The PDK used here is ASAP7 with modified .lib files: the timing, capacitance and power values were changed, while the .lef, .gds and wire RC files are unchanged. All results below are for the modified .lib, and differ from what the original PDK gives.

[src/rtl/hazard_stall_ctrl.sv]
// Pipeline stall controller for the 5-stage MIPS core.
// Decodes the D/E/M instructions to find data hazards that forwarding cannot
// cover, tracks the shared mult/div unit with a busy countdown, and drives the
// IF/ID enable, PC enable and ID/EX bubble clear. It also counts stalled cycles.
module hazard_stall_ctrl #(
   parameter int MULT_CYCLES = 5,
   parameter int DIV_CYCLES  = 10,
   parameter int CNT_W       = 4
) (
   input  logic        clk,
   input  logic        reset,
   input  logic [31:0] IR_D,
   input  logic [31:0] IR_E,
   input  logic [31:0] IR_M,
   output logic        IF_ID_en,
   output logic        PC_en,
   output logic        ID_EX_clr,
   output logic        md_start,
   output logic        md_busy,
   output logic [31:0] stall_cnt
);

   // Primary opcodes
   localparam logic [5:0] OP_RTYPE = 6'h00;
   localparam logic [5:0] OP_J     = 6'h02;
   localparam logic [5:0] OP_JAL   = 6'h03;
   localparam logic [5:0] OP_BEQ   = 6'h04;
   localparam logic [5:0] OP_ADDIU = 6'h09;
   localparam logic [5:0] OP_ORI   = 6'h0d;
   localparam logic [5:0] OP_LUI   = 6'h0f;
   localparam logic [5:0] OP_LW    = 6'h23;
   localparam logic [5:0] OP_SW    = 6'h2b;

   // R-type function codes
   localparam logic [5:0] FN_SLL   = 6'h00;
   localparam logic [5:0] FN_JR    = 6'h08;
   localparam logic [5:0] FN_JALR  = 6'h09;
   localparam logic [5:0] FN_MFHI  = 6'h10;
   localparam logic [5:0] FN_MTHI  = 6'h11;
   localparam logic [5:0] FN_MFLO  = 6'h12;
   localparam logic [5:0] FN_MTLO  = 6'h13;
   localparam logic [5:0] FN_MULT  = 6'h18;
   localparam logic [5:0] FN_MULTU = 6'h19;
   localparam logic [5:0] FN_DIV   = 6'h1a;
   localparam logic [5:0] FN_DIVU  = 6'h1b;
   localparam logic [5:0] FN_ADDU  = 6'h21;
   localparam logic [5:0] FN_SUBU  = 6'h23;
   localparam logic [5:0] FN_AND   = 6'h24;
   localparam logic [5:0] FN_OR    = 6'h25;
   localparam logic [5:0] FN_SLT   = 6'h2a;

   // Source-operand usage of the D-stage instruction: which of rs/rt are
   // read and how many cycles remain before each value is actually needed.
   typedef struct packed {
      logic       rs_used;
      logic [1:0] rs_tuse;
      logic       rt_used;
      logic [1:0] rt_tuse;
   } use_t;

   // Destination register; $0 doubles as "no destination".
   function automatic logic [4:0] dest_of(input logic [31:0] ir);
      logic [4:0] d;
      d = 5'd0;
      case (ir[31:26])
         OP_RTYPE: begin
            case (ir[5:0])
               FN_ADDU, FN_SUBU, FN_AND, FN_OR, FN_SLT, FN_SLL,
               FN_MFHI, FN_MFLO, FN_JALR: d = ir[15:11];
               default:                   d = 5'd0;
            endcase
         end
         OP_ORI, OP_LUI, OP_ADDIU, OP_LW: d = ir[20:16];
         OP_JAL:                          d = 5'd31;
         default:                         d = 5'd0;
      endcase
      return d;
   endfunction

   // Cycles until the result exists when the instruction sits in EX.
   function automatic logic [1:0] tnew_e_of(input logic [31:0] ir);
      logic [1:0] t;
      t = 2'd0;
      case (ir[31:26])
         OP_RTYPE: begin
            case (ir[5:0])
               FN_ADDU, FN_SUBU, FN_AND, FN_OR, FN_SLT, FN_SLL,
               FN_MFHI, FN_MFLO: t = 2'd1;
               default:          t = 2'd0;
            endcase
         end
         OP_ORI, OP_LUI, OP_ADDIU: t = 2'd1;
         OP_LW:                    t = 2'd2;
         default:                  t = 2'd0;
      endcase
      return t;
   endfunction

   // Cycles until the result exists when the instruction sits in MEM.
   function automatic logic [1:0] tnew_m_of(input logic [31:0] ir);
      logic [1:0] t;
      t = 2'd0;
      if (ir[31:26] == OP_LW) begin
         t = 2'd1;
      end else begin
         t = 2'd0;
      end
      return t;
   endfunction

   // Which sources the D-stage instruction reads and by when.
   function automatic use_t use_of(input logic [31:0] ir);
      use_t u;
      u = '{rs_used: 1'b0, rs_tuse: 2'd0, rt_used: 1'b0, rt_tuse: 2'd0};
      case (ir[31:26])
         OP_RTYPE: begin
            case (ir[5:0])
               FN_ADDU, FN_SUBU, FN_AND, FN_OR, FN_SLT:
                  u = '{rs_used: 1'b1, rs_tuse: 2'd1, rt_used: 1'b1, rt_tuse: 2'd1};
               FN_SLL:
                  u = '{rs_used: 1'b0, rs_tuse: 2'd0, rt_used: 1'b1, rt_tuse: 2'd1};
               FN_JR, FN_JALR:
                  u = '{rs_used: 1'b1, rs_tuse: 2'd0, rt_used: 1'b0, rt_tuse: 2'd0};
               FN_MTHI, FN_MTLO:
                  u = '{rs_used: 1'b1, rs_tuse: 2'd1, rt_used: 1'b0, rt_tuse: 2'd0};
               default:
                  u = '{rs_used: 1'b0, rs_tuse: 2'd0, rt_used: 1'b0, rt_tuse: 2'd0};
            endcase
         end
         OP_BEQ:
            u = '{rs_used: 1'b1, rs_tuse: 2'd0, rt_used: 1'b1, rt_tuse: 2'd0};
         OP_ORI, OP_ADDIU, OP_LW:
            u = '{rs_used: 1'b1, rs_tuse: 2'd1, rt_used: 1'b0, rt_tuse: 2'd0};
         OP_SW:
            u = '{rs_used: 1'b1, rs_tuse: 2'd1, rt_used: 1'b1, rt_tuse: 2'd2};
         default:
            u = '{rs_used: 1'b0, rs_tuse: 2'd0, rt_used: 1'b0, rt_tuse: 2'd0};
      endcase
      return u;
   endfunction

   // mult/multu/div/divu
   function automatic logic is_md_op(input logic [31:0] ir);
      logic r;
      r = 1'b0;
      if (ir[31:26] == OP_RTYPE) begin
         case (ir[5:0])
            FN_MULT, FN_MULTU, FN_DIV, FN_DIVU: r = 1'b1;
            default:                            r = 1'b0;
         endcase
      end else begin
         r = 1'b0;
      end
      return r;
   endfunction

   // Any instruction touching the mult/div unit or HI/LO.
   function automatic logic is_hilo_op(input logic [31:0] ir);
      logic r;
      r = 1'b0;
      if (ir[31:26] == OP_RTYPE) begin
         case (ir[5:0])
            FN_MULT, FN_MULTU, FN_DIV, FN_DIVU,
            FN_MFHI, FN_MFLO, FN_MTHI, FN_MTLO: r = 1'b1;
            default:                            r = 1'b0;
         endcase
      end else begin
         r = 1'b0;
      end
      return r;
   endfunction

   // One source against the EX and MEM producers.
   function automatic logic src_hazard(input logic       used,
                                       input logic [1:0] tuse,
                                       input logic [4:0] src,
                                       input logic [4:0] dst_e,
                                       input logic [1:0] tnew_e,
                                       input logic [4:0] dst_m,
                                       input logic [1:0] tnew_m);
      logic hit_e;
      logic hit_m;
      hit_e = (dst_e != 5'd0) && (src == dst_e) && (tuse < tnew_e);
      hit_m = (dst_m != 5'd0) && (src == dst_m) && (tuse < tnew_m);
      return used && (hit_e || hit_m);
   endfunction

   logic [CNT_W-1:0] cnt_r;
   logic [31:0]      stall_cnt_r;
   logic             data_stall_s;
   logic             md_start_s;
   logic             md_busy_s;
   logic             md_stall_s;
   logic             stall_s;
   logic             e_is_div_s;
   use_t             use_d_s;
   logic [4:0]       dst_e_s;
   logic [4:0]       dst_m_s;
   logic [1:0]       tnew_e_s;
   logic [1:0]       tnew_m_s;

   // Hazard detection and mult/div scheduling decisions, zero-cycle from IRs.
   always_comb begin
      use_d_s      = use_of(IR_D);
      dst_e_s      = dest_of(IR_E);
      dst_m_s      = dest_of(IR_M);
      tnew_e_s     = tnew_e_of(IR_E);
      tnew_m_s     = tnew_m_of(IR_M);
      data_stall_s = src_hazard(use_d_s.rs_used, use_d_s.rs_tuse, IR_D[25:21],
                                dst_e_s, tnew_e_s, dst_m_s, tnew_m_s)
                   | src_hazard(use_d_s.rt_used, use_d_s.rt_tuse, IR_D[20:16],
                                dst_e_s, tnew_e_s, dst_m_s, tnew_m_s);
      md_start_s   = is_md_op(IR_E);
      e_is_div_s   = (IR_E[5:0] == FN_DIV) || (IR_E[5:0] == FN_DIVU);
      md_busy_s    = md_start_s | (cnt_r != {CNT_W{1'b0}});
      md_stall_s   = md_busy_s & is_hilo_op(IR_D);
      stall_s      = data_stall_s | md_stall_s;
   end

   // Mult/div busy countdown; a start always reloads, reset abandons it.
   always_ff @(posedge clk) begin
      if (reset) begin
         cnt_r <= {CNT_W{1'b0}};
      end else if (md_start_s) begin
         cnt_r <= e_is_div_s ? CNT_W'(DIV_CYCLES) : CNT_W'(MULT_CYCLES);
      end else if (cnt_r != {CNT_W{1'b0}}) begin
         cnt_r <= cnt_r - CNT_W'(1);
      end else begin
         cnt_r <= cnt_r;
      end
   end

   // Stalled-cycle performance counter, free-running with natural wrap.
   always_ff @(posedge clk) begin
      if (reset) begin
         stall_cnt_r <= 32'd0;
      end else if (stall_s) begin
         stall_cnt_r <= stall_cnt_r + 32'd1;
      end else begin
         stall_cnt_r <= stall_cnt_r;
      end
   end

   assign IF_ID_en  = ~stall_s;
   assign PC_en     = ~stall_s;
   assign ID_EX_clr = stall_s;
   assign md_start  = md_start_s;
   assign md_busy   = md_busy_s;
   assign stall_cnt = stall_cnt_r;

endmodule

[config.mk]
export PLATFORM = asap7
export DESIGN_NAME = hazard_stall_ctrl
export DESIGN_NICKNAME = d
export VERILOG_FILES = /design/src/rtl/hazard_stall_ctrl.sv
export SDC_FILE = /design/constraint.sdc
export NUM_CORES = 1
export LEC_CHECK = 0
export ABC_AREA = 1
export BC_NLDM_LIB_FILES = /design/modified/asap7sc7p5t_AO_RVT_FF_nldm_211120.lib /design/modified/asap7sc7p5t_INVBUF_RVT_FF_nldm_220122.lib /design/modified/asap7sc7p5t_OA_RVT_FF_nldm_211120.lib /design/modified/asap7sc7p5t_SIMPLE_RVT_FF_nldm_211120.lib /design/modified/asap7sc7p5t_SEQ_RVT_FF_nldm_220123.lib
export BUFFER_PORTS_ARGS = -buffer_cell BUFx2_ASAP7_75t_R
export CAP_MARGIN = 20
export CORE_MARGIN = 2.5
export CORE_UTILIZATION = 40
export CORNER = BC
export DETAILED_ROUTE_END_ITERATION = 10
export PLACE_DENSITY = 0.66
export RECOVER_POWER = 100
export SETUP_SLACK_MARGIN = 15.0
export SYNTH_ARGS = -nofsm -noshare
export SYNTH_HDL_FRONTEND = slang
export SYNTH_SLANG_ARGS = --single-unit
[constraint.sdc]
# times in ps, capacitances in fF
create_clock -name clk -period 860 [get_ports clk]
set_clock_uncertainty 15 [all_clocks]
set_input_delay 86 -clock clk [delete_from_list [all_inputs] [get_ports clk]]
set_output_delay 86 -clock clk [all_outputs]
set_load 1 [all_outputs]
[asap7_excerpts/config.mk]
# From asap7/config.mk (excerpt)
# A value set with ?= is a default, which the design's own settings replace.
export DONT_USE_CELLS          = *x1p*_ASAP7* *xp*_ASAP7*
export DONT_USE_CELLS          += SDF* ICG*
export IO_PLACER_H             ?= M4
export IO_PLACER_V             ?= M5
export MIN_ROUTING_LAYER       ?= M2
export MIN_CLK_ROUTING_LAYER   ?= M4
export MAX_ROUTING_LAYER       ?= M7
[asap7_excerpts/tech.lef]
# From asap7/lef/asap7_tech_1x_201209.lef (excerpt)
LAYER M2
  TYPE ROUTING ;
  DIRECTION HORIZONTAL ;
  WIDTH 0.018 ;
  PITCH 0.045 0.036 ;
END M2
LAYER M3
  TYPE ROUTING ;
  DIRECTION VERTICAL ;
  PITCH 0.036 ;
  WIDTH 0.018 ;
END M3
LAYER M4
  TYPE ROUTING ;
  DIRECTION HORIZONTAL ;
  PITCH 0.048 ;
  WIDTH 0.024 ;
END M4
LAYER M5
  TYPE ROUTING ;
  DIRECTION VERTICAL ;
  PITCH 0.048 ;
  WIDTH 0.024 ;
END M5
LAYER M6
  TYPE ROUTING ;
  DIRECTION HORIZONTAL ;
  PITCH 0.064 ;
  WIDTH 0.032 ;
END M6
LAYER M7
  TYPE ROUTING ;
  DIRECTION VERTICAL ;
  PITCH 0.064 ;
  WIDTH 0.032 ;
  TYPE ROUTING ;
  DIRECTION VERTICAL ;
END M7
# From asap7/lef/asap7sc7p5t_28_R_1x_220121a.lef (excerpt)
SITE asap7sc7p5t
  CLASS CORE ;
  SIZE 0.054 BY 0.270 ;
END asap7sc7p5t
[asap7_excerpts/setRC.tcl]
# From asap7/setRC.tcl (excerpt)
# kohm/um and fF/um, for estimates until the routed wires are extracted.
set_layer_rc -layer M2 -resistance 4.62311E-02 -capacitance 1.84542E-01
set_layer_rc -layer M3 -resistance 3.63251E-02 -capacitance 1.53955E-01
set_layer_rc -layer M4 -resistance 2.03083E-02 -capacitance 1.89434E-01
set_layer_rc -layer M5 -resistance 1.93005E-02 -capacitance 1.71593E-01
set_layer_rc -layer M6 -resistance 1.18619E-02 -capacitance 1.76146E-01
set_layer_rc -layer M7 -resistance 1.25311E-02 -capacitance 1.47030E-01
set_wire_rc -signal -resistance 3.23151E-02 -capacitance 1.73323E-01
set_wire_rc -clock -resistance 5.13971E-02 -capacitance 1.44549E-01
[asap7_excerpts/modified/cells.lib]
/* Modified .lib (not the original ASAP7 values) */
/* An excerpt, not the whole library; the values are the modified ones that the flow read. It holds,
   for a selection of cell families, the type with the most instances after synthesis of run 1. Some
   cells of the worst setup path after layout of run 1 are included. Some of that path's arcs have
   their delay table, with only the index points near the path's slews and loads. Further tables are
   examples, with their first few index points only. Units and nominal conditions, the same in each
   file, are given once. Other cells, attributes and tables are omitted. */
/* /design/modified/asap7sc7p5t_AO_RVT_FF_nldm_211120.lib (modified) */
library (asap7sc7p5t_AO_RVT_FF_nldm_211120) {
  delay_model : table_lookup;
  capacitive_load_unit (1,ff);
  leakage_power_unit : "1pW";
  time_unit : "1ps";
  voltage_unit : "1V";
  nom_voltage : 0.77;
  lu_table_template (delay_template_7x7_x1) {
    variable_1 : input_net_transition;
    variable_2 : total_output_net_capacitance;
  }
  power_lut_template (power_template_7x7_x1) {
    variable_1 : input_transition_time;
    variable_2 : total_output_net_capacitance;
  }
  cell (AOI21x1_ASAP7_75t_R) {
    area : 0.11664;
    leakage_power () {
      value : 137.347;
    }
    pin (Y) {
      direction : output;
      function : "(!A1 * !B) + (!A2 * !B)";
      timing () {
        related_pin : "A1";
        timing_sense : negative_unate;
        timing_type : combinational;
        cell_rise (delay_template_7x7_x1) {
          index_1 ("5, 10");
          index_2 ("0.36, 0.72, 1.44");
          values ( \
            "5.66973, 6.65415, 8.52981", \
            "6.56293, 7.6573, 9.56545" \
          );
        }
      }
      internal_power () {
        related_pin : "B";
        when : "(!A1 * !A2)";
        rise_power (power_template_7x7_x1) {
          index_1 ("5, 10, 20");
          index_2 ("0.36, 0.72, 1.44");
          values ( \
            "0.350784, 0.355949, 0.361316", \
            "0.344881, 0.347746, 0.3528", \
            "0.349465, 0.35049, 0.352329" \
          );
        }
      }
    }
    pin (A1) {
      direction : input;
      capacitance : 1.22739;
    }
    pin (A2) {
      direction : input;
      capacitance : 1.07887;
    }
    pin (B) {
      direction : input;
      capacitance : 1.2292;
    }
  }
}
/* /design/modified/asap7sc7p5t_INVBUF_RVT_FF_nldm_220122.lib (modified) */
library (asap7sc7p5t_INVBUF_RVT_FF_nldm_211120) {
  lu_table_template (delay_template_7x7_x1) {
    variable_1 : input_net_transition;
    variable_2 : total_output_net_capacitance;
  }
  cell (BUFx2_ASAP7_75t_R) {
    area : 0.0729;
    leakage_power () {
      value : 141.775;
    }
    pin (Y) {
      direction : output;
      function : "A";
      timing () {
        related_pin : "A";
        timing_sense : positive_unate;
        timing_type : combinational;
        cell_fall (delay_template_7x7_x1) {
          index_1 ("5, 10, 20");
          index_2 ("1.44, 2.88, 5.76, 11.52");
          values ( \
            "19.4229, 22.628, 28.1604, 38.2263", \
            "21.7978, 25.0054, 30.4954, 40.5582", \
            "26.33, 29.5501, 35.044, 45.0457" \
          );
        }
      }
    }
    pin (A) {
      direction : input;
      capacitance : 0.571272;
    }
  }
  cell (INVx1_ASAP7_75t_R) {
    area : 0.04374;
    leakage_power () {
      value : 76.9742;
    }
    pin (Y) {
      direction : output;
      function : "!A";
      timing () {
        related_pin : "A";
        timing_sense : negative_unate;
        timing_type : combinational;
        cell_rise (delay_template_7x7_x1) {
          index_1 ("10, 20, 40");
          index_2 ("2.88, 5.76");
          values ( \
            "15.987, 25.6385", \
            "20.4144, 30.0709", \
            "27.2297, 38.8729" \
          );
        }
      }
    }
    pin (A) {
      direction : input;
      capacitance : 0.731576;
    }
  }
}
/* /design/modified/asap7sc7p5t_OA_RVT_FF_nldm_211120.lib (modified) */
library (asap7sc7p5t_OA_RVT_FF_nldm_211120) {
  lu_table_template (delay_template_7x7_x1) {
    variable_1 : input_net_transition;
    variable_2 : total_output_net_capacitance;
  }
  cell (OA21x2_ASAP7_75t_R) {
    area : 0.10206;
    leakage_power () {
      value : 241.522;
    }
    pin (Y) {
      direction : output;
      function : "(A1 * B) + (A2 * B)";
      timing () {
        related_pin : "A1";
        timing_sense : positive_unate;
        timing_type : combinational;
        cell_rise (delay_template_7x7_x1) {
          index_1 ("5, 10, 20");
          index_2 ("1.44, 2.88, 5.76");
          values ( \
            "20.9875, 24.3833, 30.1999", \
            "22.9486, 26.3452, 32.1573", \
            "26.7085, 30.0701, 35.8704" \
          );
        }
      }
    }
    pin (A1) {
      direction : input;
      capacitance : 0.618357;
    }
    pin (A2) {
      direction : input;
      capacitance : 0.64849;
    }
    pin (B) {
      direction : input;
      capacitance : 0.636321;
    }
  }
}
/* /design/modified/asap7sc7p5t_SIMPLE_RVT_FF_nldm_211120.lib (modified) */
library (asap7sc7p5t_SIMPLE_RVT_FF_nldm_250407) {
  lu_table_template (delay_template_7x7) {
    variable_1 : input_net_transition;
    variable_2 : total_output_net_capacitance;
  }
  power_lut_template (power_template_7x7) {
    variable_1 : input_transition_time;
    variable_2 : total_output_net_capacitance;
  }
  cell (AND2x2_ASAP7_75t_R) {
    area : 0.08748;
    cell_leakage_power : 188.262;
    leakage_power () {
      value : 188.262;
    }
    pin (Y) {
      direction : output;
      function : "(A * B)";
    }
    pin (A) {
      direction : input;
      capacitance : 0.757806;
    }
    pin (B) {
      direction : input;
      capacitance : 0.773195;
    }
  }
  cell (AND5x1_ASAP7_75t_R) {
    area : 0.11664;
    pin (Y) {
      direction : output;
      function : "(A * B * C * D * E)";
      timing () {
        related_pin : "B";
        timing_sense : positive_unate;
        timing_type : combinational;
        cell_rise (delay_template_7x7) {
          index_1 ("20, 40");
          index_2 ("23.04, 46.08");
          values ( \
            "120.457, 201.406", \
            "125.464, 206.443" \
          );
        }
      }
    }
    pin (A) {
      direction : input;
      capacitance : 0.758147;
    }
    pin (B) {
      direction : input;
      capacitance : 0.698192;
    }
    pin (C) {
      direction : input;
      capacitance : 0.696299;
    }
    pin (D) {
      direction : input;
      capacitance : 0.695867;
    }
    pin (E) {
      direction : input;
      capacitance : 0.750943;
    }
  }
  cell (NAND2x1_ASAP7_75t_R) {
    area : 0.08748;
    cell_leakage_power : 134.362;
    leakage_power () {
      value : 134.362;
    }
    pin (Y) {
      direction : output;
      function : "(!A) + (!B)";
      timing () {
        related_pin : "B";
        timing_sense : negative_unate;
        timing_type : combinational;
        cell_rise (delay_template_7x7) {
          index_1 ("80, 160, 320");
          index_2 ("0.72, 1.44");
          values ( \
            "20.622, 26.0682", \
            "29.2136, 36.2205", \
            "43.1114, 52.3851" \
          );
        }
      }
    }
    pin (A) {
      direction : input;
      capacitance : 1.13293;
    }
    pin (B) {
      direction : input;
      capacitance : 1.13458;
    }
  }
  cell (NOR2x1_ASAP7_75t_R) {
    area : 0.08748;
    cell_leakage_power : 77.5252;
    leakage_power () {
      value : 77.5252;
    }
    pin (Y) {
      direction : output;
      function : "(!A * !B)";
      timing () {
        related_pin : "B";
        timing_sense : negative_unate;
        timing_type : combinational;
        cell_fall (delay_template_7x7) {
          index_1 ("10, 20, 40");
          index_2 ("0.72, 1.44");
          values ( \
            "5.8878, 7.53003", \
            "7.31254, 9.484", \
            "9.22645, 12.049" \
          );
        }
      }
      internal_power () {
        related_pin : "B";
        rise_power (power_template_7x7) {
          index_1 ("5, 10, 20");
          index_2 ("0.72, 1.44");
          values ( \
            "0.530327, 0.542583", \
            "0.516701, 0.526865", \
            "0.514293, 0.51945" \
          );
        }
      }
    }
    pin (A) {
      direction : input;
      capacitance : 1.51432;
    }
    pin (B) {
      direction : input;
      capacitance : 1.53482;
    }
  }
  cell (OR4x1_ASAP7_75t_R) {
    area : 0.10206;
    cell_leakage_power : 109.264;
    leakage_power () {
      value : 109.264;
    }
    pin (Y) {
      direction : output;
      function : "(A) + (B) + (C) + (D)";
    }
    pin (A) {
      direction : input;
      capacitance : 0.735762;
    }
    pin (B) {
      direction : input;
      capacitance : 0.687282;
    }
    pin (C) {
      direction : input;
      capacitance : 0.685814;
    }
    pin (D) {
      direction : input;
      capacitance : 0.706096;
    }
  }
  cell (OR5x1_ASAP7_75t_R) {
    area : 0.11664;
    pin (Y) {
      direction : output;
      function : "(A) + (B) + (C) + (D) + (E)";
      timing () {
        related_pin : "A";
        timing_sense : positive_unate;
        timing_type : combinational;
        cell_fall (delay_template_7x7) {
          index_1 ("10, 20, 40");
          index_2 ("2.88, 5.76");
          values ( \
            "27.6637, 34.5527", \
            "29.6871, 36.5729", \
            "33.7956, 40.6776" \
          );
        }
      }
    }
    pin (A) {
      direction : input;
      capacitance : 0.635421;
    }
    pin (B) {
      direction : input;
      capacitance : 0.585175;
    }
    pin (C) {
      direction : input;
      capacitance : 0.582931;
    }
    pin (D) {
      direction : input;
      capacitance : 0.583386;
    }
    pin (E) {
      direction : input;
      capacitance : 0.629047;
    }
  }
  cell (XOR2x2_ASAP7_75t_R) {
    area : 0.16038;
    cell_leakage_power : 238.157;
    leakage_power () {
      value : 238.157;
    }
    pin (Y) {
      direction : output;
      function : "(A * !B) + (!A * B)";
      timing () {
        related_pin : "A";
        timing_sense : non_unate;
        timing_type : combinational;
        cell_rise (delay_template_7x7) {
          index_1 ("5, 10");
          index_2 ("1.44, 2.88");
          values ( \
            "24.4097, 27.1416", \
            "25.9603, 28.6965" \
          );
        }
      }
    }
    pin (A) {
      direction : input;
      capacitance : 1.25474;
    }
    pin (B) {
      direction : input;
      capacitance : 1.36299;
    }
  }
}
/* /design/modified/asap7sc7p5t_SEQ_RVT_FF_nldm_220123.lib (modified) */
library (asap7sc7p5t_SEQ_RVT_FF_nldm_220123) {
  lu_table_template (delay_template_7x7) {
    variable_1 : input_net_transition;
    variable_2 : total_output_net_capacitance;
  }
  power_lut_template (passive_power_template_7x1) {
    variable_1 : input_transition_time;
  }
  cell (DFFHQNx1_ASAP7_75t_R) {
    area : 0.2916;
    leakage_power () {
      value : 204.949;
    }
    pin (QN) {
      direction : output;
      function : "IQN";
      timing () {
        related_pin : "CLK";
        timing_sense : non_unate;
        timing_type : rising_edge;
        cell_rise (delay_template_7x7) {
          index_1 ("5, 10, 20");
          index_2 ("0.72, 1.44");
          values ( \
            "29.3668, 32.265", \
            "30.7352, 33.5988", \
            "32.9658, 35.8657" \
          );
        }
      }
    }
    pin (CLK) {
      direction : input;
      capacitance : 0.730814;
      internal_power () {
        when : "(!D * !QN)";
        fall_power (passive_power_template_7x1) {
          index_1 ("5, 10");
          values ( \
            "0.781034, 0.774729" \
          );
        }
      }
    }
    pin (D) {
      direction : input;
      capacitance : 0.86989;
    }
    ff (IQN,IQNN) {
      clocked_on : "CLK";
      next_state : "!D";
    }
  }
}
The following results are with the modified .lib, not the original.
* Yosys cells after proc, flatten, opt, wreduce, memory -nomap -nowiden
Memory sizes are Yosys's and may differ from the RTL's. Index checks and enable logic that the tools add are counted.
Word-level totals: register bits 36, bits in read-only memories 32, input bits 98, word-level logic and storage cells 112, memories kept 1
Operators by class: add/subtract/negate cells 2, $lt $le $gt $ge 4, eq/ne operators 48, multiplexer cells 16, bitwise gates (word level) 5, reduce and logical (&&, ||, !) cells 34
Memories:
- (no name shown) | words 32, bits a word 1, read ports 1, clocked after memory_dff 0, wr ports 0, RTL line 162 | case (ir[5:0])
Operator list (count):
- == test 6 bit, second input constant | 19
- == test 6 x 4 -> 1 bit, second input constant | 12
- == test 6 x 5 -> 1 bit, second input constant | 10
- case mux 6 bit (4 select lines) | 2
- zero test 6 bit | 6
- adder 32 x 1 -> 32 bit, second input constant | 1
- case mux 5 bit (3 select lines) | 2
- == test 5 bit | 4
- OR reduction 9 bit | 2
- == test 6 x 2 -> 1 bit, second input constant | 2
- two-way mux 4 bit | 3
- OR reduction 4 bit | 3
- logical AND 1 bit | 10
- two-way mux 5 bit | 2
- nonzero test 5 bit | 2
- < comparator 2 bit | 4
- OR reduction 8 bit | 1
- == test 6 x 3 -> 1 bit, second input constant | 1
- two-way mux 1 bit | 6
- case mux 2 bit (3 select lines) | 1
- OR reduction 3 bit | 2
- OR reduction 5 bit | 1
- nonzero test 4 bit | 1
- OR reduction 2 bit | 2
- other kinds (6) | 10

* Logic depth before layout (Yosys ltp)
Gate-level depths: netlist of run 1.
depth in word-level cells 12, depth in mapped cells 18, mapped depth without buffers 17

* Worst setup path before layout of run 1
OpenSTA, ideal clock, no wires.
kind input -> output, start input port IR_M[31], end output port PC_en, arrival time 345.5 ps, required time 759.0 ps, slack 413.5 ps, cell stages on the path 15, path buffers 2, cells stage by stage OR2x2 > BUFx3 > OR3x1 > NAND2x2 > AOI21x1 > NAND2x1 > XOR2x2 > OR2x2 > NOR2x1 > NAND2x1 > AOI21x1 > INVx3 > NAND2x1 > INVx1 > BUFx2
On the way: word-level cells in the longest chain between the ends 11, elaborated cells between the ends (all ways) 25, classes of those cells order compare: 2; eq/ne: 7; mux: 2; bitwise: 3; reduce/logical: 11
Ends and longest elaborated chain:
- from (decl) | RTL line 14 | input logic [31:0] IR_M,
- == test 6 bit or == test 6 x 4 -> 1 bit (tied branches) | RTL line 65, 103
- OR reduction 4 bit | RTL line 65 | case (ir[31:26])
- case mux 5 bit (3 select lines) | RTL line 65
- == test 5 bit or nonzero test 5 bit (tied branches) | RTL line 184 | hit_m = (dst_m != 5'd0) && (src == dst_m) && (tuse < tnew_m);
- logical AND 1 bit (2 in a row) | RTL line 184
- logical OR 1 bit | RTL line 185 | return used && (hit_e || hit_m);
- logical AND 1 bit | RTL line 185
- OR 1 bit (*) | RTL line 211 | | src_hazard(use_d_s.rt_used, use_d_s.rt_tuse, IR_D[20:16],
- OR 1 bit (*) | RTL line 217 | stall_s = data_stall_s | md_stall_s;
- via ID_EX_clr | RTL line 17 | output logic ID_EX_clr,
- NOT 1 bit (*)
- to (decl) | RTL line 16 | output logic PC_en,
Mark *: on every way through the listed nets, which the timed path passes. The rest lies on a longest branch.

* Final worst setup path of run 1
start input port IR_E[2], end output port IF_ID_en
On the way: word-level cells in the longest chain between the ends 12, elaborated cells between the ends (all ways) 40, classes of those cells order compare: 2; eq/ne: 14; mux: 6; bitwise: 5; reduce/logical: 13
Ends and longest elaborated chain:
- from (decl) | RTL line 13 | input logic [31:0] IR_E,
- == test 6 bit (tied with other cells) | RTL line 67, 86
- OR reduction 9 bit | RTL line 67 | case (ir[5:0])
- two-way mux 5 bit | RTL line 67
- case mux 5 bit (3 select lines) | RTL line 65
- == test 5 bit or nonzero test 5 bit (tied branches) | RTL line 183 | hit_e = (dst_e != 5'd0) && (src == dst_e) && (tuse < tnew_e);
- logical AND 1 bit (2 in a row) | RTL line 183
- logical OR 1 bit | RTL line 185
- logical AND 1 bit | RTL line 185
- OR 1 bit | RTL line 211
- OR 1 bit (*) | RTL line 217
- NOT 1 bit (*) | RTL line 244 | assign IF_ID_en = ~stall_s;
- to (decl) | RTL line 15 | output logic IF_ID_en,
Every way passes the cells marked *; elsewhere a longest branch is shown, timed or not.

* Use of the excerpt's cells after synthesis of run 1
Instances and area:
- INVx1 | count 107, area 4.680 um2
- AOI21x1 | count 71, area 8.281 um2
- NOR2x1 | count 66, area 5.774 um2
- OR4x1 | count 56, area 5.715 um2
- NAND2x1 | count 53, area 4.636 um2
- DFFHQNx1 | count 36, area 10.498 um2
- XOR2x2 | count 33, area 5.293 um2
- BUFx2 | count 13, area 0.948 um2
- OR5x1 | count 6, area 0.700 um2
- OA21x2 | count 5, area 0.510 um2
- AND2x2 | count 3, area 0.262 um2
- other types (18) | count 129, area 13.603 um2
- total | count 578, area 60.901 um2

* Worst setup path after layout of run 1, arc by arc
With extracted wires. A load is pins plus wire; the timer also models wire resistance, so a delay can differ from the table's value at that load.
Start of the path: kind input -> output, input arrival 86.0 ps
Arcs:
- BUFx2 | arc A->Y, edge in and out fall->fall, input wire delay 0.1 ps, slew at the input 0.2 ps, fanout 3, load 3.09 fF, arc delay 20.7 ps, output arrival 106.7 ps
- INVx1 | arc A->Y, edge in and out fall->rise, input wire delay 0.2 ps, slew at the input 16.2 ps, fanout 3, load 3.15 fF, arc delay 19.5 ps, output arrival 126.4 ps
- NAND2x1 | arc B->Y, edge in and out rise->fall, input wire delay 0.2 ps, slew at the input 28.5 ps, fanout 2, load 2.97 fF, arc delay 17.5 ps, output arrival 144.2 ps
- OR5x1 | arc A->Y, edge in and out fall->fall, input wire delay 0.2 ps, slew at the input 23.5 ps, fanout 4, load 4.26 fF, arc delay 33.3 ps, output arrival 177.7 ps
- INVx1 | arc A->Y, edge in and out fall->rise, input wire delay 1.0 ps, slew at the input 25.5 ps, fanout 4, load 3.74 fF, arc delay 25.1 ps, output arrival 203.7 ps
- NOR2x1 | arc B->Y, edge in and out rise->fall, input wire delay 0.7 ps, slew at the input 35.8 ps, fanout 1, load 0.80 fF, arc delay 9.1 ps, output arrival 213.5 ps
- INVx1 | arc A->Y, edge in and out fall->rise, input wire delay 0.1 ps, slew at the input 10.1 ps, fanout 4, load 3.09 fF, arc delay 16.6 ps, output arrival 230.2 ps
- AND5x1 | arc B->Y, edge in and out rise->rise, input wire delay 0.1 ps, slew at the input 26.8 ps, fanout 33, load 30.63 fF, arc delay 141.9 ps, output arrival 372.2 ps
- NOR2x1 | arc A->Y, edge in and out rise->fall, input wire delay 3.6 ps, slew at the input 267.3 ps, fanout 33, load 27.43 fF, arc delay 113.2 ps, output arrival 489.0 ps
- NAND2x1 | arc B->Y, edge in and out fall->rise, input wire delay 9.8 ps, slew at the input 170.9 ps, fanout 2, load 1.39 fF, arc delay 36.8 ps, output arrival 535.6 ps
- INVx1 | arc A->Y, edge in and out rise->fall, input wire delay 0.1 ps, slew at the input 41.0 ps, fanout 2, load 1.21 fF, arc delay 15.1 ps, output arrival 550.9 ps
- BUFx2 | arc A->Y, edge in and out fall->fall, input wire delay 0.1 ps, slew at the input 18.9 ps, fanout 1, load 1.48 fF, arc delay 25.9 ps, output arrival 576.8 ps
End of the path: arrival time 577.0 ps, required time 759.0 ps, slack 182.0 ps

The following results are with the modified .lib, not the original.
==> impl_metrics.csv, run 1 <==
group,metric,value,unit
yosys,mappedNetlistNets,676,
yosys,synth_top_area_share,17.2,%
floorplan,row_count,44,
grt,grt-ovfl-total,0,
worst_setup_path,cp-end-kind,"output pin",
detailed_routing,num_vias,4717,
yosys,netlist_area,60.9,sq um
timing,max_freq,1470,MHz
worst_setup_path,start_kind,"input port",
detailed_routing,ant_nets,0,
clock_tree,cts_htree_levels,2,
yosys,yosysWarnings,1,
clock_tree,cts_tree,"built",
detailed_routing,detail_route.drc_violations,0,
clock_tree,clk_path_buf_depth,2,
hold_path,hold_path.class,"register to register",
placement,gp_congestion,0.533,
timing,hold_viol_final,0,
timing,post-route-period-util,78.8,%
yosys,synth.area.top_cells,"DFFHQNx1, AOI21x1, NOR2x1",
floorplan,num_io_pins,135,
yosys,yosys.area.top_type,"DFFHQNx1",
grt,grt_max_degree,34,
power,total_power,0.142,mW
detailed_routing,wl_per_cell,1.86,microns
status,status,"finished clean",
worst_setup_path,reg2reg_slack,375,ps
timing,rsz0062_at_grt,"false",
detailed_routing,m3_length,642,microns
worst_setup_path,cp.arrival,577,ps
grt,busiest_layer,"M2",
detailed_routing,drt_iter0_drc,94,
power,p_per_area,2050,mW/mm^2
hold_path,worstHoldEndpoint,"stall_cnt[25]$_SDFFE_PP0P_",
worst_setup_path,worstReg2RegEnd,"stall_cnt[18]$_SDFFE_PP0P_",
power,leakage,74.6,nW
clock_tree,cts_resized,0,
hold_path,hold_start,"stall_cnt[25]$_SDFFE_PP0P_",
worst_setup_path,timing.rr.start,"cnt_r[0]$_SDFFE_PP0P_",
worst_setup_path,critPathLaunch,"IR_E[2]",
clock_tree,cts_setup_buffers,0,
final_layout,n_antenna_cell,0,
timing,relSlewSlack,15.5,%
final_layout,finalNetCount,763,
grt,grt.total_usage,5.51,%
job,cap_viol_max_count,0,
detailed_routing,dr.pass1.iters,4,
floorplan,core,146,sq um
yosys,syn_inst,578,
grt,grt_use_m4,3.76,%
grt,grt_pass1_wl,2210,microns
detailed_routing,m2_length,522,microns
final_layout,drive_above_1_share,29.5,%
yosys,ys_seq_area_share,17.2,%
detailed_routing,m4WireLength,185,microns
floorplan,die_h,17.3,microns
clock_tree,clock_latency,64,ps
clock_tree,clk_pin_slew,28,ps
clock_tree,numCtsBuffers,5,
timing,tightest_slew,270,ps
timing,tns,0,ps
yosys,synth_area_per_cell,0.105,sq um
floorplan,die_area,301,sq um
floorplan,die_x,17.3,microns
clock_tree,ctsHoldBuffers,0,
grt,m2_usage,11.1,%
timing,final-max-slew-violation-count,0,
worst_setup_path,rr_worst_depth,11,
grt,use_m3,10.6,%
timing,setup_viol,0,
final_layout,fill_cells,771,
placement,portBuffers,104,
worst_setup_path,required,759,ps
hold_path,hold_depth,2,
timing,period_minus_slack,678,ps
power,ir_drop,0.925,mV
final_layout,synthToLayoutAreaGrowth,14.2,%
floorplan,initial_core_util,41.8,%
clock_tree,cts-root-buf,"BUFx4",
detailed_routing,viasPerCell,6.26,
detailed_routing,totalWireLength,1400,microns
yosys,synth_cell_types,29,
yosys,synth_seq_cells,36,
grt,grt_pass1_vias,4672,
worst_setup_path,cp_max_fo,33,
worst_setup_path,critPathKind,"input port to output pin",
placement,hpwl,1160,microns
clock_tree,cts_sinks,36,
[layer usage]
| metal | vias to the layer above | part of all wire (%) |
|---|---|---|
| M3 | 192 | 46 |
| M1 | 2051 | - |
| M4 | 51 | 13 |
| M6 | 0 | 0 |
| M2 | 2423 | 37 |
| M7 | - | 0 |
| M5 | 0 | 3.5 |
[worst max-delay path: stages]
cell and delay, ps:
BUFx2 21, INVx1 20, NAND2x1 17, OR5x1 33
INVx1 25, NOR2x1 9, INVx1 17, AND5x1 142
NOR2x1 113, NAND2x1 37, INVx1 15, BUFx2 26
[logic make-up (layout without fill, tap and decap cells)]
| logic type | Yosys count | in the layout | share of synthesized area, % |
|---|---|---|---|
| AO/OA/AOI/OAI | 123 | 123 | 22.0 |
| XOR/XNOR | 34 | 34 | 8.95 |
| buffers and inverters | 144 | 231 | 12.6 |
| flip-flops | 36 | 36 | 17.2 |
| AND/OR/NAND/NOR | 241 | 241 | 39.2 |
[cell usage in the layout, fill, tap and decap left out, drive strengths merged]
| cell | count |
|---|---|
| XNOR2 | 1 |
| DFFHQN | 36 |
| AOI21 | 71 |
| OA211 | 3 |
| OR2 | 24 |
| NAND3 | 1 |
| XOR2 | 33 |
| OR3 | 6 |
| INV | 120 |
| OR4 | 56 |
| OAI21 | 3 |
| NAND2 | 55 |
| AO31 | 1 |
| OA21 | 5 |
| AOI211 | 2 |
| AND2 | 3 |
| NOR3 | 17 |
| BUF | 111 |
| NOR2 | 69 |
| OR5 | 6 |
| AO21 | 38 |
| AND3 | 3 |
| AND5 | 1 |
[worst max-delay path by stage]
stage,to,cells past startpoint
floorplan,PC_en,15
global placement,PC_en,17
detailed placement,IF_ID_en,17
CTS,IF_ID_en,17
global route,IF_ID_en,12
finish,IF_ID_en,12
[flip-flops by register name, summed over array words and instances, names as in the netlist]
register,count
cnt_r,4
stall_cnt,32
[cells in the mapped netlist]
| cell type | n |
|---|---|
| OR2x2 | 24 |
| AO31x2 | 1 |
| BUFx3 | 9 |
| NOR2x2 | 3 |
| AND2x2 | 3 |
| INVx2 | 9 |
| OA21x2 | 5 |
| INVx3 | 2 |
| NAND2x2 | 2 |
| OR3x1 | 6 |
| INVx1 | 107 |
| AO21x1 | 38 |
| AND5x2 | 1 |
| BUFx2 | 13 |
| AOI21x1 | 71 |
| XOR2x2 | 33 |
| NAND3x1 | 1 |
| OR4x1 | 56 |
| NAND2x1 | 53 |
| XNOR2x2 | 1 |
| OR5x1 | 6 |
| AOI211x1 | 2 |
| DFFHQNx1 | 36 |
| NOR3x1 | 17 |
| AND3x1 | 3 |
| OAI21x1 | 3 |
| BUFx6f | 4 |
| NOR2x1 | 66 |
| OA211x2 | 3 |
[final cells by class]
type / instances / area (sq um) / area share (%)
Inverter: 118 / 5.32 / 7.65
Sequential cell: 36 / 10.5 / 15.1
Clock buffer: 5 / 0.510 / 0.734
Multi-Input combinational cell: 398 / 42.5 / 61.1
Timing Repair Buffer: 106 / 8.02 / 11.5
Tap cell: 88 / 2.57 / 3.69
Clock inverter: 2 / 0.117 / 0.168
[metrics by stage]
step	setup slack, ps	std cells	hold slack [ps]	cell area (sq um)	util, %
6_report	182	753	29.1	69.5	47.7
5_1_grt	154	753	31.4	69.5	47.7
4_1_cts	294	753	29.0	69.8	47.9
3_5_place_dp	293	746	28.0	69.2	47.5
3_3_place_gp	236	744	27.0	68.7	47.2
2_1_floorplan	413	578	26.2	60.9	-
[power breakdown]
group | switching, mW | total [mW] | internal [mW]
logic | 0.0236 | 0.0365 | 0.0128
registers | 0.000312 | 0.0680 | 0.0677
clock network | 0.0269 | 0.0380 | 0.0110
Power figures use the tool's default switching activity.
==> run 2: changes to the inputs <==
Settings changed: ABC_AREA 1 to 0, PLACE_DENSITY 0.66 to 0.71.
Clock period 860 ps to 580 ps, I/O delays scaled along.
The following results are with the modified .lib, not the original.
==> run 2 against run 1 <==
Combinational power up 79%. Clock power grew 48%. Die area is 17% lower. Design area down 19%. Register-to-register slack worse by 180 ps. Worst setup slack got worse by 150 ps. Via count decreased by 13%. Largest cell class unchanged. Highest routed layer unchanged.
==> impl_metrics.csv, run 2 <==
group,metric,value,unit
floorplan,row_count,39,
placement,dp_cells,588,
final_layout,n_antenna_cell,0,
final_layout,post-route-util,49.7,%
yosys,synth.area.top_cells,"DFFHQNx1, INVx1, OR3x1",
job,cap_viol_max_count,0,
placement,portBuffers,104,
clock_tree,numCtsBuffers,5,
detailed_routing,detail_route.drc_violations,0,
timing,tns,0,ps
floorplan,die_x,15.8,microns
detailed_routing,viasPerCell,6.89,
grt,m2_usage,10.8,%
detailed_routing,totalWireLength,1180,microns
grt,grt.total_usage,5.51,%
clock_tree,cts_sinks,36,
clock_tree,cts_htree_levels,2,
grt,grt_use_m4,3.57,%
grt,grt_pass1_wl,1850,microns
grt,grt_pass1_vias,3937,
clock_tree,cts_tree,"built",
grt,grt_max_degree,33,
timing,period_minus_slack,548,ps
yosys,synth_cell_types,33,
floorplan,initial_core_util,41.4,%
worst_setup_path,critPathKind,"input port to output pin",
timing,final-max-slew-violation-count,0,
detailed_routing,ant_nets,0,
power,p_per_area,4070,mW/mm^2
timing,post-route-period-util,94.5,%
power,ir_drop,2.61,mV
detailed_routing,drt_iter0_drc,74,
yosys,synth_seq_cells,36,
worst_setup_path,path_cells,"BUFx2 > INVx1 > AND5x1 > AO21x1 > OA31x2 > AO22x1 > XNOR2x2 > AND4x1 > AND5x1 > AOI211x1 > BUFx2 > BUFx2",
worst_setup_path,required,507,ps
timing,hold_viol_final,0,
clock_tree,cts_setup_buffers,0,
final_layout,synthToLayoutAreaGrowth,20.0,%
worst_setup_path,cp_max_fo,32,
grt,grt-ovfl-total,0,
yosys,yosysWarnings,1,
worst_setup_path,critical-path-slowest-cell,"BUFx2",
status,status,"finished clean",
final_layout,fin_cells,595,
power,leakage,60.7,nW
detailed_routing,dr.pass1.iters,3,
floorplan,die_h,15.8,microns
hold_path,hold_path.class,"input port to register",
clock_tree,cts-root-buf,"BUFx4",
worst_setup_path,cpPeakStageDelay,69,ps
timing,rsz0062_at_grt,"false",
floorplan,die_area,250,sq um
worst_setup_path,cp_common_cell,"BUFx2",
clock_tree,clock_latency,64,ps
clock_tree,ctsHoldBuffers,0,
grt,busiest_layer,"M2",
detailed_routing,wl_per_cell,1.98,microns
floorplan,core,113,sq um
yosys,ys_seq_area_share,22.4,%
timing,tightest_slew,217,ps
placement,hpwl,1010,microns
final_layout,final_cell_mix,"BUFx2, INVx1, DFFHQNx1",
yosys,synth_ff_type,"DFFHQNx1",
yosys,async_flop_share,0,%
clock_tree,clk_path_buf_depth,2,
timing,max_freq,1820,MHz
final_layout,drive_above_1_share,37.1,%
final_layout,largest_reg_flops,32,
final_layout,finalNetCount,615,
yosys,synth_top_area_share,22.4,%
timing,relSlewSlack,32.3,%
detailed_routing,num_vias,4100,
worst_setup_path,cp-end-kind,"output pin",
yosys,netlist_area,46.9,sq um
yosys,synth_commonest_cells,"INVx1, DFFHQNx1, OR3x1",
timing,setup_viol,0,
final_layout,regArea,10.5,sq um
clock_tree,cts_resized,0,
yosys,syn_inst,419,
yosys,mappedNetlistNets,517,
yosys,yosys.area.top_type,"DFFHQNx1",
clock_tree,clk_pin_slew,27,ps
final_layout,layout_commonest_cell,"BUFx2",
grt,use_m3,10.2,%
floorplan,num_io_pins,135,
yosys,yosysMostFrequentCell,"INVx1",
worst_setup_path,cp.arrival,475,ps
final_layout,multi_input_area,31.5,sq um
final_layout,fill_cells,629,
worst_setup_path,start_kind,"input port",
placement,gp_congestion,0.537,
yosys,synth_area_per_cell,0.112,sq um
==> run 2: changes by cell type in the layout (fill, tap and decap cells not counted), moves of 24 or more <==
cell     change
INVx1       -29
OR3x1       +24
XOR2x2      -33
NAND2x1     -38
AND3x1      +25
AOI21x1     -60
NOR2x1      -51
OR4x1       -38
==> run 2: cell type report <==
| cell class | count | share of cell area [%] |
|---|---|---|
| Timing Repair Buffer | 107 | 13.9 |
| Clock inverter | 2 | 0.207 |
| Clock buffer | 5 | 0.907 |
| Inverter | 80 | 6.25 |
| Sequential cell | 36 | 18.7 |
| Tap cell | 78 | 4.04 |
| Multi-Input combinational cell | 287 | 56.1 |
==> run 2: metal layers <==
layer / share of wire, % / wire length (microns) / vias up
M3: 44 / 523 / 216
M6: 0 / 0 / 0
M1: - / - / 1689
M5: 7.2 / 85 / 0
M7: 0 / 0 / -
M4: 13 / 154 / 52
M2: 35 / 412 / 2143
==> run 2: path summary, 6_finish.rpt <==
check,start,end,slack (ps),cells past startpoint
setup / recovery,IR_M[31],IF_ID_en,32,12
hold / removal,reset,cnt_r[3]$_SDFFE_PP0P_,2,2
setup reg to reg,stall_cnt[3]$_SDFFE_PP0P_,stall_cnt[28]$_SDFFE_PP0P_,196,11
hold reg to reg,stall_cnt[30]$_SDFFE_PP0P_,stall_cnt[30]$_SDFFE_PP0P_,22,1
==> run 2: logic make-up after synthesis <==
kind of cell / share of synthesized area (%)
AND/OR/NAND/NOR: 34.2
AO/OA/AOI/OAI: 27.6
buffers and inverters: 10.4
flip-flops: 22.4
XOR/XNOR: 5.47
==> run 2: critical path, delay by kind of cell <==
| kind | cells | cell delay (ps) |
|---|---|---|
| XOR/XNOR | 1 | 26 |
| AND/OR/NAND/NOR | 3 | 131 |
| buffers and inverters | 4 | 156 |
| AO/OA/AOI/OAI | 4 | 88 |
==> run 2: power by group <==
part	internal [mW]	total [mW]	switching [mW]	leakage, nW
combinational	0.0293	0.0654	0.0360	51.9
clock	0.0166	0.0562	0.0396	0.774
sequential	0.104	0.107	0.00287	8.08
total	0.150	0.229	0.0785	60.7
==> run 2: through the flow <==
step	total power, mW	hold WS, ps	worst slack, ps	cell area (sq um)
after detailed placement	0.177	21.0	56.8	55.7
final	0.229	2.12	31.7	56.2
after global placement	0.176	20.2	61.8	55.7
after floorplan	0.157	18.4	132	46.9
after CTS	0.230	1.86	56.8	56.4
after global routing	0.236	1.87	21.3	56.2
==> run 3: changes to the inputs <==
Settings changed: ABC_AREA 0 to 1, PLACE_DENSITY 0.71 to 0.68.
The following results are with the modified .lib, not the original.
==> run 3 against run 2 <==
Total power decreased by 7.5%. Worst setup slack better by 92 ps. Maximum frequency grew 20%. Sequential power fell by 6%. Routed wire length is 17% higher. Cell count grew 27%.
==> impl_metrics.csv, run 3 (synthesis gave the netlist of run 1 again) <==
group,metric,value,unit
status,status,"finished clean",
clock_tree,numCtsBuffers,5,
hold_path,hold_path.class,"register to register",
worst_setup_path,timing.rr.start,"stall_cnt[2]$_SDFFE_PP0P_",
hold_path,hold_start,"stall_cnt[6]$_SDFFE_PP0P_",
detailed_routing,num_vias,4812,
placement,gp_congestion,0.507,
detailed_routing,dr.pass1.iters,4,
worst_setup_path,critPathKind,"input port to output pin",
worst_setup_path,start_kind,"input port",
floorplan,die_area,301,sq um
timing,final-max-slew-violation-count,0,
clock_tree,ctsHoldBuffers,0,
final_layout,synthToLayoutAreaGrowth,14.2,%
grt,grt-ovfl-total,0,
worst_setup_path,cp-end-kind,"output pin",
clock_tree,clk_pin_slew,29,ps
final_layout,finalNetCount,764,
detailed_routing,totalWireLength,1380,microns
timing,period_minus_slack,457,ps
final_layout,regArea,10.5,sq um
power,p_per_area,3040,mW/mm^2
worst_setup_path,required,507,ps
timing,setup_viol,0,
floorplan,core,146,sq um
grt,grt_pass1_vias,4741,
final_layout,final_cell_mix,"INVx1, BUFx2, AOI21x1",
timing,post-route-period-util,78.7,%
detailed_routing,detail_route.drc_violations,0,
floorplan,row_count,44,
worst_setup_path,critPathLaunch,"IR_M[2]",
final_layout,n_antenna_cell,0,
clock_tree,cts_setup_buffers,0,
timing,hold_viol_final,0,
grt,grt.total_usage,5.41,%
clock_tree,cts_htree_levels,2,
clock_tree,clock_latency,64,ps
clock_tree,cts-root-buf,"BUFx4",
final_layout,drive_above_1_share,29.4,%
detailed_routing,drt_iter0_drc,82,
detailed_routing,viasPerCell,6.37,
floorplan,die_h,17.3,microns
worst_setup_path,cp_max_fo,33,
clock_tree,cts_sinks,36,
grt,grt_max_degree,34,
final_layout,multi_input_area,42.7,sq um
detailed_routing,wl_per_cell,1.83,microns
power,ir_drop,1.25,mV
power,leakage,74.2,nW
timing,tightest_slew,243,ps
floorplan,die_x,17.3,microns
final_layout,post-route-util,47.8,%
placement,hpwl,1140,microns
timing,tns,0,ps
timing,rsz0062_at_grt,"false",
final_layout,largest_reg_flops,32,
grt,grt_pass1_wl,2210,microns
timing,max_freq,2190,MHz
final_layout,layout_commonest_cell,"INVx1",
final_layout,finalInstanceArea,69.6,sq um
timing,relSlewSlack,24.1,%
final_layout,fill_cells,805,
placement,placed_cell_area,69.0,sq um
clock_tree,clk_path_buf_depth,2,
clock_tree,cts_tree,"built",
placement,portBuffers,104,
job,cap_viol_max_count,0,
detailed_routing,ant_nets,0,
worst_setup_path,cp.arrival,384,ps
floorplan,num_io_pins,135,
floorplan,initial_core_util,41.8,%
clock_tree,cts_resized,0,
-- run 3: cell types whose count changed in the layout (fill, tap and decap cells not counted), moves of 18 or more --
cell     previous run  this run
NOR2x1             16        66
OR4x1              18        56
OR3x1              30         6
AND4x1             18         0
INVx1              80       113
AND3x1             28         3
NAND2x1            15        53
AOI21x1            11        71
XOR2x2              0        33
-- run 3: power by group --
group | leakage, nW | total, mW | switching (mW) | internal (mW)
clock network | 0.774 | 0.0566 | 0.0401 | 0.0166
logic | 65.4 | 0.0542 | 0.0352 | 0.0190
registers | 8.08 | 0.101 | 0.000474 | 0.100
total | 74.2 | 0.212 | 0.0758 | 0.136
-- run 3: path summary, 6_finish.rpt --
| check | to | slack [ps] | cells after the start |
|---|---|---|---|
| max | PC_en | 123 | 17 |
| min reg2reg | stall_cnt[6]$_SDFFE_PP0P_ | 29 | 2 |
| max reg2reg | stall_cnt[26]$_SDFFE_PP0P_ | 251 | 12 |
| min | stall_cnt[6]$_SDFFE_PP0P_ | 29 | 2 |
-- run 3: stage by stage --
step / hold slack (ps) / instances / power [mW] / setup WS [ps]
global placement: 27.2 / 747 / 0.159 / 139
finish: 28.7 / 755 / 0.212 / 123
detailed placement: 27.8 / 747 / 0.159 / 135
floorplan: 26.2 / 578 / 0.144 / 189
CTS: 28.8 / 755 / 0.213 / 135
global route: 29.9 / 755 / 0.218 / 101
-- run 3: worst max-delay path, stage by stage --
cell     delay (ps)
BUFx2            22
INVx1            22
NAND2x1          20
NOR3x1           12
NOR2x1           20
AOI21x1          17
INVx1            19
NAND2x1          18
XOR2x2           24
OR2x2            14
NOR2x1            6
NAND2x1           8
AOI21x1          13
INVx3            31
NAND2x1          29
INVx1            13
BUFx2            24
-- run 3: per-layer routing --
metal,up-vias,track usage (%),routed length (microns)
M7,-,0,0
M6,0,0,0
M3,236,10.5,634
M2,2478,11.0,522
M1,2054,-,-
M5,0,1.35,46
M4,44,3.55,175
-- run 3: final cells by class --
type	count	area share (%)
Multi-Input combinational cell	398	61.4
Clock inverter	3	0.210
Tap cell	88	3.69
Sequential cell	36	15.1
Inverter	118	7.61
Clock buffer	5	0.733
Timing Repair Buffer	107	11.3
